--- src/rtl/bypass_rf_wr_arb_if.sv ---
// rtl/bypass_rf_wr_arb_if.sv - requester and register-file write-port bundle for bypass_rf_wr_arb
interface bypass_rf_wr_arb_if #(
  parameter int name_width = 1,
  parameter int data_width = 1,
  parameter int cnt_width  = 16
);
  logic [3:0]              REQ_V;
  logic [4*name_width-1:0] REQ_NAME;
  logic [4*data_width-1:0] REQ_DATA;
  logic [3:0]              REQ_RDY;
  logic [name_width-1:0]   NAME_IN_1;
  logic [data_width-1:0]   D_IN_1;
  logic                    WE_1;
  logic [name_width-1:0]   NAME_IN_2;
  logic [data_width-1:0]   D_IN_2;
  logic                    WE_2;
  logic [cnt_width-1:0]    CONFLICT_CNT;

  modport master (
    output REQ_V, REQ_NAME, REQ_DATA,
    input  REQ_RDY, NAME_IN_1, D_IN_1, WE_1, NAME_IN_2, D_IN_2, WE_2, CONFLICT_CNT
  );

  modport slave (
    input  REQ_V, REQ_NAME, REQ_DATA,
    output REQ_RDY, NAME_IN_1, D_IN_1, WE_1, NAME_IN_2, D_IN_2, WE_2, CONFLICT_CNT
  );
endinterface

--- src/rtl/bypass_rf_wr_arb.sv ---
// rtl/bypass_rf_wr_arb.sv - four one-entry writeback buffers arbitrated round-robin onto two register-file write ports
// Define BYPASS_RF_WR_ARB_STATS_EN to build the saturating conflict-cycle counter (CONFLICT_CNT).
module bypass_rf_wr_arb #(
  parameter int name_width = 1,
  parameter int data_width = 1,
  parameter int cnt_width  = 16
) (
  input logic               CLK,
  input logic               RST,
  bypass_rf_wr_arb_if.slave bus
);

  logic [3:0]            full;
  logic [3:0]            full_nxt;
  logic [name_width-1:0] name_q [4];
  logic [data_width-1:0] data_q [4];
  logic [1:0]            ptr;
  logic [1:0]            ptr_nxt;

  logic                  gnt1_v;
  logic                  gnt2_v;
  logic [1:0]            gnt1_idx;
  logic [1:0]            gnt2_idx;
  logic [1:0]            scan_idx;
  logic [3:0]            gnt;
  logic [3:0]            rdy;
  logic [3:0]            accept;

  // Grants depend only on stored state, so REQ_RDY never sees REQ_V combinationally.
  always_comb begin
    gnt1_v   = 1'b0;
    gnt2_v   = 1'b0;
    gnt1_idx = 2'd0;
    gnt2_idx = 2'd0;
    scan_idx = 2'd0;
    for (int k = 0; k < 4; k++) begin
      scan_idx = ptr + 2'(k);
      if (full[scan_idx]) begin
        if (!gnt1_v) begin
          gnt1_v   = 1'b1;
          gnt1_idx = scan_idx;
        end else if (!gnt2_v && (name_q[scan_idx] != name_q[gnt1_idx])) begin
          gnt2_v   = 1'b1;
          gnt2_idx = scan_idx;
        end
      end
    end
  end

  always_comb begin
    gnt = 4'b0000;
    if (gnt1_v) gnt[gnt1_idx] = 1'b1;
    if (gnt2_v) gnt[gnt2_idx] = 1'b1;
  end

  // Port 2 is always later in scan order than port 1, so it is the last grant when present.
  always_comb begin
    ptr_nxt = ptr;
    if (gnt2_v) begin
      ptr_nxt = gnt2_idx + 2'd1;
    end else if (gnt1_v) begin
      ptr_nxt = gnt1_idx + 2'd1;
    end
  end

  assign rdy      = ~full | gnt;
  assign accept   = bus.REQ_V & rdy;
  assign full_nxt = accept | (full & ~gnt);

  always_ff @(posedge CLK or negedge RST) begin
    if (!RST) begin
      full <= 4'b0000;
      ptr  <= 2'd0;
    end else begin
      full <= full_nxt;
      ptr  <= ptr_nxt;
    end
  end

  // Payload registers carry no reset; they are only observed while their full flag is set.
  always_ff @(posedge CLK) begin
    for (int i = 0; i < 4; i++) begin
      if (accept[i]) begin
        name_q[i] <= bus.REQ_NAME[i*name_width +: name_width];
        data_q[i] <= bus.REQ_DATA[i*data_width +: data_width];
      end
    end
  end

  assign bus.REQ_RDY   = rdy;
  assign bus.WE_1      = gnt1_v;
  assign bus.NAME_IN_1 = gnt1_v ? name_q[gnt1_idx] : '0;
  assign bus.D_IN_1    = gnt1_v ? data_q[gnt1_idx] : '0;
  assign bus.WE_2      = gnt2_v;
  assign bus.NAME_IN_2 = gnt2_v ? name_q[gnt2_idx] : '0;
  assign bus.D_IN_2    = gnt2_v ? data_q[gnt2_idx] : '0;

`ifdef BYPASS_RF_WR_ARB_STATS_EN
  logic [cnt_width-1:0] cnt_q;
  logic [2:0]           n_full;

  assign n_full = {2'b00, full[0]} + {2'b00, full[1]} + {2'b00, full[2]} + {2'b00, full[3]};

  always_ff @(posedge CLK or negedge RST) begin
    if (!RST) begin
      cnt_q <= '0;
    end else if ((n_full >= 3'd3) && (cnt_q != {cnt_width{1'b1}})) begin
      cnt_q <= cnt_q + cnt_width'(1);
    end
  end

  assign bus.CONFLICT_CNT = cnt_q;
`else
  assign bus.CONFLICT_CNT = '0;
`endif

endmodule
--- src/flat_wrapper.sv ---
// flat-port wrapper written by rule: the top's interface ports become plain ports
module bypass_rf_wr_arb_flat 
#(
  parameter int name_width = 1,
  parameter int data_width = 1,
  parameter int cnt_width  = 16
)
  (CLK, RST, bus_REQ_V, bus_REQ_NAME, bus_REQ_DATA, bus_REQ_RDY, bus_NAME_IN_1, bus_D_IN_1, bus_WE_1, bus_NAME_IN_2, bus_D_IN_2, bus_WE_2, bus_CONFLICT_CNT);
  bypass_rf_wr_arb_if #(.name_width(name_width), .data_width(data_width), .cnt_width(cnt_width)) bus_i ();
  input logic CLK;
  input logic RST;
  input wire logic [$bits(bus_i.REQ_V)-1:0] bus_REQ_V;
  input wire logic [$bits(bus_i.REQ_NAME)-1:0] bus_REQ_NAME;
  input wire logic [$bits(bus_i.REQ_DATA)-1:0] bus_REQ_DATA;
  output wire logic [$bits(bus_i.REQ_RDY)-1:0] bus_REQ_RDY;
  output wire logic [$bits(bus_i.NAME_IN_1)-1:0] bus_NAME_IN_1;
  output wire logic [$bits(bus_i.D_IN_1)-1:0] bus_D_IN_1;
  output wire logic [$bits(bus_i.WE_1)-1:0] bus_WE_1;
  output wire logic [$bits(bus_i.NAME_IN_2)-1:0] bus_NAME_IN_2;
  output wire logic [$bits(bus_i.D_IN_2)-1:0] bus_D_IN_2;
  output wire logic [$bits(bus_i.WE_2)-1:0] bus_WE_2;
  output wire logic [$bits(bus_i.CONFLICT_CNT)-1:0] bus_CONFLICT_CNT;
  assign bus_i.REQ_V = bus_REQ_V;
  assign bus_i.REQ_NAME = bus_REQ_NAME;
  assign bus_i.REQ_DATA = bus_REQ_DATA;
  assign bus_REQ_RDY = bus_i.REQ_RDY;
  assign bus_NAME_IN_1 = bus_i.NAME_IN_1;
  assign bus_D_IN_1 = bus_i.D_IN_1;
  assign bus_WE_1 = bus_i.WE_1;
  assign bus_NAME_IN_2 = bus_i.NAME_IN_2;
  assign bus_D_IN_2 = bus_i.D_IN_2;
  assign bus_WE_2 = bus_i.WE_2;
  assign bus_CONFLICT_CNT = bus_i.CONFLICT_CNT;
  bypass_rf_wr_arb #(.name_width(name_width), .data_width(data_width), .cnt_width(cnt_width)) u_core (.CLK(CLK), .RST(RST), .bus(bus_i));
endmodule
--- config.mk ---
export PLATFORM = ihp-sg13g2
export DESIGN_NAME = bypass_rf_wr_arb_flat
export DESIGN_NICKNAME = d
export VERILOG_FILES = /design/src/rtl/bypass_rf_wr_arb_if.sv /design/src/rtl/bypass_rf_wr_arb.sv /design/src/flat_wrapper.sv
export SDC_FILE = /design/constraint.sdc
export NUM_CORES = 1
export LEC_CHECK = 0
export BUFFER_PORTS_ARGS = -buffer_cell sg13g2_buf_2
export CORE_ASPECT_RATIO = 0.9
export CORE_MARGIN = 35
export CORE_UTILIZATION = 58
export CTS_BUF_LIST = sg13g2_buf_8 sg13g2_buf_16
export DETAILED_ROUTE_END_ITERATION = 6
export HOLD_SLACK_MARGIN = 0.05
export PLACE_DENSITY = 0.82
export SLEW_MARGIN = 5
export SYNTH_ARGS = -nofsm -noshare
export SYNTH_HDL_FRONTEND = slang
export SYNTH_SLANG_ARGS = --single-unit
--- constraint.sdc ---
create_clock -name CLK -period 2.55 [get_ports CLK]
set_input_delay 0.3825 -clock CLK [delete_from_list [all_inputs] [get_ports CLK]]
set_output_delay 0.3825 -clock CLK [all_outputs]
set_load 0.005 [all_outputs]
==> impl_metrics.ini, run 1 <==
[run_status]
status = complete, no violations

[sta]
finalCritPeriodShare = 0.9794
setup_slack_ns = 0.05260
whs_ns = 0.3321
clock-skew-final_ns = 0.0007119
finalHoldViolations = 0
timing.fmax_ghz = 0.4004
rsz0062_at_grt = yes
fin_crit_ns = 2.497
setup_viol = 0
fin_tns_setup_ns = 0
drv_fanout = 0
worst_pin_slew_ns = 0.3274
maxSlewHeadroom = 0.8694
drv_slew = 0

[worst_hold_path]
min_path_type = reg -> reg
min_path_cells = 1

[clock_tree]
cts_buffers = 3
cts_htree_levels = 1
cts-root-buf = buf_8
clkTransAtPathRegs_ns = 0.03
ctsHoldBuffers = 0
cts_sinks = 14
clock_latency_ns = 0.13
clk_path_buf_depth = 2
cts_tree = built

[flow_run]
maxCapViolCount = 0

[worst_setup_path]
r2r_cells = 13
reg2reg_to = u_core.data_q[0]
start_kind = register
cp_max_fo = 8
endpoint = bus_REQ_RDY[0]
cp.required_ns = 2.17
r2r_slack_ns = 0.25
crit_path_end_kind = output port
timing.rr.start = u_core.full[1]
critical_path_class = reg -> out
arrival_ns = 2.11
crit_path_start = u_core.full[1]

[cells_and_area]
multi_input_area_um2 = 2290
final_cell_mix = buf_1 (36), buf_2 (33), nand2_1 (24)
nNetsFinal = 344
seq_area_um2 = 693.1
nFillCells = 258
syn2layout_area_growth_pct = 17.59
num_antenna_cells = 0
finish.instance_area_um2 = 3917
drive_above_1_share = 0.1616
layout_commonest_cell = buf_1

[floorplan]
num_rows = 18
die-area_um2 = 21270
n_tap_cell = 0
fp.dieW_um = 149.9
core_um2 = 5421
ios = 40
start_util = 0.6145
fp.dieH_um = 141.9

[detailed_routing]
drc = 0
wirelength_um = 8638
ant_nets = 0
vias = 2165
routedWlPerCell_um = 26.34
firstDrtPassIters = 4
drt-vias-per-instance = 6.601
drtIter0Drc = 165

[place]
globalplace.congestion = 0.5021
dp_hpwl_um = 6871
place_ws_ns = 0.1024
dpl-instance-area_um2 = 3623
port_buffers = 23

[logic_synthesis]
synth_seq_area_share = 0.2059
ys_types = 31
synth_top_flop_cell = dfrbpq_1
avgSynthCellArea_um2 = 12.43
ys_ff_latch = 14
synthesis.area_um2 = 3331
syn_inst = 268
yosys_warnings = 1

[global_route]
track_usage = 0.05257
grt_overflow_total = 0
antenna_found_initial = 0
first_global_vias = 2047
grt_max_degree = 9
grt_pass1_wl_um = 13030
## cells in the mapped netlist, drive strengths merged, types with 5 or more instances
library cell  count  area share
and2             12       0.033
nor2             12       0.026
nor2b            10       0.027
mux4              5       0.057
dfrbpq           14        0.21
a221oi           10       0.044
nand2b           12       0.033
nor3              7       0.019
a21o              7       0.027
a22oi             6       0.020
a21oi            23       0.068
nand2            24       0.052
and4              5       0.022
o21ai            20       0.054
nand4             9       0.029
nor4              5       0.016
buf              38       0.094
or2               6       0.016
mux2             15       0.082
inv              11       0.018
## registers in the layout, summed over array words and instances (netlist names)
name,cells
u_core.data_q,4
u_core.full,4
u_core.name_q,4
u_core.ptr,2
## cell families (layout without fill, tap and decap cells)
kind of cell           after synthesis  in the layout  synth area share
AND/OR/NAND/NOR                    116            116            0.3230
AO/OA/AOI/OAI                       66             66            0.2118
buffers and inverters               49             87            0.1117
multiplexers                        20             20            0.1389
flip-flops                          14             14            0.2059
other                                2             24          0.004358
XOR/XNOR                             1              1          0.004358
## per-layer routing
| metal | vias to the layer above | track usage | wire length [um] |
|---|---|---|---|
| Metal1 | 1056 | - | - |
| Metal2 | 992 | 0.1298 | 4200 |
| Metal3 | 117 | 0.08297 | 3797 |
| Metal4 | 0 | 0.002530 | 640 |
| Metal5 | - | 0 | 0 |
## what timing repair did
action,CTS,global route
setup buffers,2,17
endpoints found under the setup margin,3,6
resized for setup,0,21
pin swaps,1,12
## worst min-delay path by stage
stage                          start          endpoint  slack, ns
finish              u_core.data_q[1]  u_core.data_q[1]       0.33
global route        u_core.data_q[1]  u_core.data_q[1]       0.35
CTS                 u_core.data_q[1]  u_core.data_q[1]       0.34
detailed placement  u_core.data_q[1]  u_core.data_q[1]       0.33
global placement    u_core.data_q[2]  u_core.data_q[2]       0.33
floorplan           u_core.data_q[0]  u_core.data_q[0]       0.31
## final cells by class
type / count / area share
multi-input cells: 203 / 0.5845
flip-flops and latches: 14 / 0.1769
repair buffers: 73 / 0.1603
tie cells: 24 / 0.04447
clock buffers: 3 / 0.01806
inverters: 11 / 0.01575
## worst max-delay path, cell delays in order (launching register included)
cell      delay [ns]
dfrbpq_2        0.23
buf_1           0.14
and2_1          0.12
a22oi_1         0.18
buf_1           0.12
buf_1           0.07
a221oi_1        0.20
o21ai_1         0.11
and4_1          0.15
a21oi_1         0.25
nand4_1         0.23
nand2_1         0.08
buf_2           0.09
## metrics by stage
step | std cells | util
detailed placement | 306 | 0.6683
global placement | 306 | 0.6683
finish | 328 | 0.7226
global route | 328 | 0.7226
CTS | 311 | 0.6841
floorplan | 290 | -
Power of run 1 is not shown: default switching activity piles up to over one toggle a cycle in this logic, so the estimate is an artifact.
==> inputs of run 2 (changes only) <==
- clock period: 2.55 -> 2.81 ns (I/O delays scaled with it)
==> impl_metrics.ini, run 2 (same netlist as run 1, synthesis figures left out) <==
[sta]
timing.fmax_ghz = 0.3749
worst_pin_slew_ns = 0.3135
fin_crit_ns = 2.668
maxSlewHeadroom = 0.8750
fin_tns_setup_ns = 0
rsz0062_at_grt = no
finalHoldViolations = 0
drv_slew = 0
setup_viol = 0
clock-skew-final_ns = 0.001668
drv_fanout = 0
finalCritPeriodShare = 0.9493

[worst_hold_path]
min_path_type = reg -> reg
min_from = u_core.data_q[2]
min_path_cells = 1

[worst_setup_path]
r2r_cells = 12
critical_path_class = reg -> out
crit_cells = 13
cp_max_fo = 7
path_cells = buf_1 > buf_1 > and2_1 > nand2_1 > and4_1 > o21ai_1 > nand4_1 > a221oi_1 > buf_1 > nand2b_1 > a21oi_1 > a21o_1 > buf_2
crit_path_start = u_core.ptr[1]
critPathTopFamily = simple AND/OR/NAND/NOR gates
crit_path_end_kind = output port
timing.rr.start = u_core.ptr[1]
critical_path.max_stage_delay_ns = 0.26
critPathSlowestCell = a221oi_1
arrival_ns = 2.25
start_kind = register
cp_common_cell = buf_1
cp.required_ns = 2.39
cp.buffers_inverters = 4

[clock_tree]
cts_sinks = 14
clk_path_buf_depth = 2
cts-root-buf = buf_8
ctsHoldBuffers = 0
cts_buffers = 3
clkTransAtPathRegs_ns = 0.03
cts_htree_levels = 1
clock_latency_ns = 0.13
cts_tree = built

[detailed_routing]
drtIter0Drc = 130
wirelength_um = 8317
metal3_length_um = 3746
routedWlPerCell_um = 27.36
drt-vias-per-instance = 6.816
ant_nets = 0
firstDrtPassIters = 4
routed-wl-metal4_um = 426
vias = 2072
drc = 0
wl_metal2_um = 4144

[flow_run]
maxCapViolCount = 0

[global_route]
antenna_found_initial = 0
grt_pass1_wl_um = 12660
grt_overflow_total = 0
grt_max_degree = 9
first_global_vias = 1982
track_usage = 0.05108

[cells_and_area]
syn2layout_area_growth_pct = 9.586
top_regs = u_core.data_q: 4 flops, u_core.full: 4 flops, u_core.name_q: 4 flops
drive_above_1_share = 0.1020
layout_commonest_cell = buf_2
final_cell_mix = buf_2 (25), nand2_1 (24), buf_1 (24)
num_antenna_cells = 0
nNetsFinal = 320

[place]
port_buffers = 23
globalplace.congestion = 0.5194
dp_hpwl_um = 6943

[floorplan]
fp.dieW_um = 149.9
n_tap_cell = 0
start_util = 0.6145
num_rows = 18
die-area_um2 = 21270
core_um2 = 5421
fp.dieH_um = 141.9
ios = 40

[run_status]
status = complete, no violations
[run 2: cell type report]
type / instances / area, um^2
multi-input combinational: 203 / 2259
tie: 24 / 174.2
clock buffer: 3 / 70.76
fill: 282 / 1771
inverter: 11 / 59.88
timing repair buffer: 49 / 401.0
sequential: 14 / 685.8
[run 2: worst paths after layout]
check,to,slack (ns)
worst max-delay path,bus_D_IN_2,0.14
worst min-delay path,u_core.data_q[2],0.35
worst max register to register,u_core.data_q[2],0.45
worst min register to register,u_core.data_q[2],0.35
max in group asynchronous,u_core.ptr[1],2.26
min in group asynchronous,u_core.full[2],0.53
[run 2: repair_timing]
item                       in CTS  in global routing
setup buffers                   0                  1
setup endpoints to repair       0                  3
gates resized for setup         0                  0
[run 2: metal layers]
layer   vias up  share of wire  track usage
Metal4        0          0.051    0.0008432
Metal5        -              0            0
Metal3       94           0.45      0.08381
Metal2      969           0.50       0.1237
Metal1     1009              -            -
[run 2: worst reg2reg max path, stage by stage, from the launching register on]
cell and delay (ns):
dfrbpq_1 0.22, buf_1 0.16, buf_1 0.16, and2_1 0.17
nand2_1 0.11, and4_1 0.16, o21ai_1 0.11, nand4_1 0.23
a221oi_1 0.26, buf_1 0.17, nor4_1 0.08, o21ai_1 0.19
mux2_1 0.20
[run 2: stage by stage]
stage,util,setup WS [ns],hold WS (ns),instances,instance area [um^2]
after floorplan,-,0.5875,0.3087,290,3491
after global placement,0.6590,0.3298,0.3327,300,3573
after detailed placement,0.6590,0.3012,0.3375,300,3573
after CTS,0.6720,0.1331,0.3489,303,3643
after global routing,0.6734,0.0001059,0.3618,304,3651
final,0.6734,0.1423,0.3474,304,3651
Power of run 2 is left out for the same reason.
==> inputs of run 3 (changes only) <==
--- a/constraint.sdc
+++ b/constraint.sdc
@@ -3,2 +3,2 @@
 set_output_delay 0.4215 -clock CLK [all_outputs]
-set_load 0.005 [all_outputs]
+set_load 0.01 [all_outputs]
==> impl_metrics.ini, run 3 (same netlist as run 1, synthesis figures left out) <==
[run_status]
status = complete, no violations

[floorplan]
fp.dieH_um = 141.9
fp.dieW_um = 149.9
ios = 40
num_rows = 18
die-area_um2 = 21270
core_um2 = 5421
start_util = 0.6145
n_tap_cell = 0

[sta]
maxSlewHeadroom = 0.8654
timing.fmax_ghz = 0.3715
worst_pin_slew_ns = 0.3376
setup_viol = 0
fin_tns_setup_ns = 0
fin_crit_ns = 2.692
clock-skew-final_ns = 0.0009859
finalHoldViolations = 0
finalCritPeriodShare = 0.9580
drv_fanout = 0
drv_slew = 0
rsz0062_at_grt = no

[worst_setup_path]
cp.required_ns = 2.39
crit_path_end_kind = output port
start_kind = register
critical_path_class = reg -> out
cp_max_fo = 8
r2r_slack_ns = 0.42
arrival_ns = 2.27

[detailed_routing]
firstDrtPassIters = 4
routedWlPerCell_um = 26.41
vias = 1993
drc = 0
drt-vias-per-instance = 6.471
ant_nets = 0
routed-wl-metal4_um = 344
metal3_length_um = 3718
drtIter0Drc = 113
wirelength_um = 8135
wl_metal2_um = 4072

[cells_and_area]
layout_commonest_cell = buf_1
drive_above_1_share = 0.09416
final_cell_mix = buf_1 (30), nand2_1 (24), buf_2 (23)
syn2layout_area_growth_pct = 10.35
nNetsFinal = 324
num_antenna_cells = 0
seq_area_um2 = 685.8
multi_input_area_um2 = 2259
top_regs = u_core.data_q: 4 flops, u_core.full: 4 flops, u_core.name_q: 4 flops
nFillCells = 280

[global_route]
track_usage = 0.05028
antenna_found_initial = 0
grt_max_degree = 9
first_global_vias = 1971
grt_overflow_total = 0
grt_pass1_wl_um = 12420

[clock_tree]
cts_buffers = 3
cts_htree_levels = 1
clkTransAtPathRegs_ns = 0.03
clk_path_buf_depth = 2
clock_latency_ns = 0.13
ctsHoldBuffers = 0
cts_tree = built
cts_sinks = 14
postCtsSetupRepairBufs = 0
cts-root-buf = buf_8
cts_resized = 0

[worst_hold_path]
min_path_type = reg -> reg

[place]
dp_hpwl_um = 6821
port_buffers = 23
globalplace.congestion = 0.5170

[flow_run]
maxCapViolCount = 0
[run 3: cell count changes in the layout (fill, tap and decap cells not counted)]
cell   delta
buf_1     +6
buf_2     -2
[run 3: worst max-delay path: stages, from the launching register on]
cell and delay (ns):
dfrbpq_1 0.24, buf_1 0.18, buf_1 0.20, mux2_1 0.21, mux2_1 0.13, xor2_1 0.15
a221oi_1 0.25, a221oi_1 0.19, buf_1 0.14, nor4_1 0.21, or2_1 0.14, buf_2 0.09
[run 3: worst paths after layout]
| kind | startpoint | end | depth (start not counted) |
|---|---|---|---|
| worst max-delay path | u_core.ptr[1] | bus_REQ_RDY[2] | 11 |
| worst min-delay path | u_core.data_q[1] | u_core.data_q[1] | 1 |
| worst max register to register | u_core.ptr[1] | u_core.data_q[2] | 11 |
| worst min register to register | u_core.data_q[1] | u_core.data_q[1] | 1 |
| max in group asynchronous | RST | u_core.ptr[1] | 1 |
| min in group asynchronous | RST | u_core.full[0] | 1 |
[run 3: final cells by class]
type / instances / share of cell area
Multi-Input combinational cell: 203 / 0.6145
Clock buffer: 3 / 0.01925
Timing Repair Buffer: 53 / 0.1160
Tie cell: 24 / 0.04738
Inverter: 11 / 0.01629
Sequential cell: 14 / 0.1866
[run 3: metal layers]
| layer | up-vias | part of all wire | track usage |
|---|---|---|---|
| Metal5 | - | 0 | 0 |
| Metal4 | 0 | 0.042 | 0.0004216 |
| Metal3 | 77 | 0.46 | 0.08196 |
| Metal2 | 899 | 0.50 | 0.1229 |
| Metal1 | 1017 | - | - |
[run 3: through the flow]
stage	worst slack, ns	util	std cells	hold WS [ns]	area [um^2]
floorplan	0.5730	-	290	0.3087	3491
global placement	0.3255	0.6637	304	0.3348	3598
detailed placement	0.2850	0.6637	304	0.3307	3598
CTS	0.1242	0.6767	307	0.3423	3669
global route	0.0006826	0.6780	308	0.3546	3676
finish	0.1179	0.6780	308	0.3404	3676
Power of run 3 is left out for the same reason.
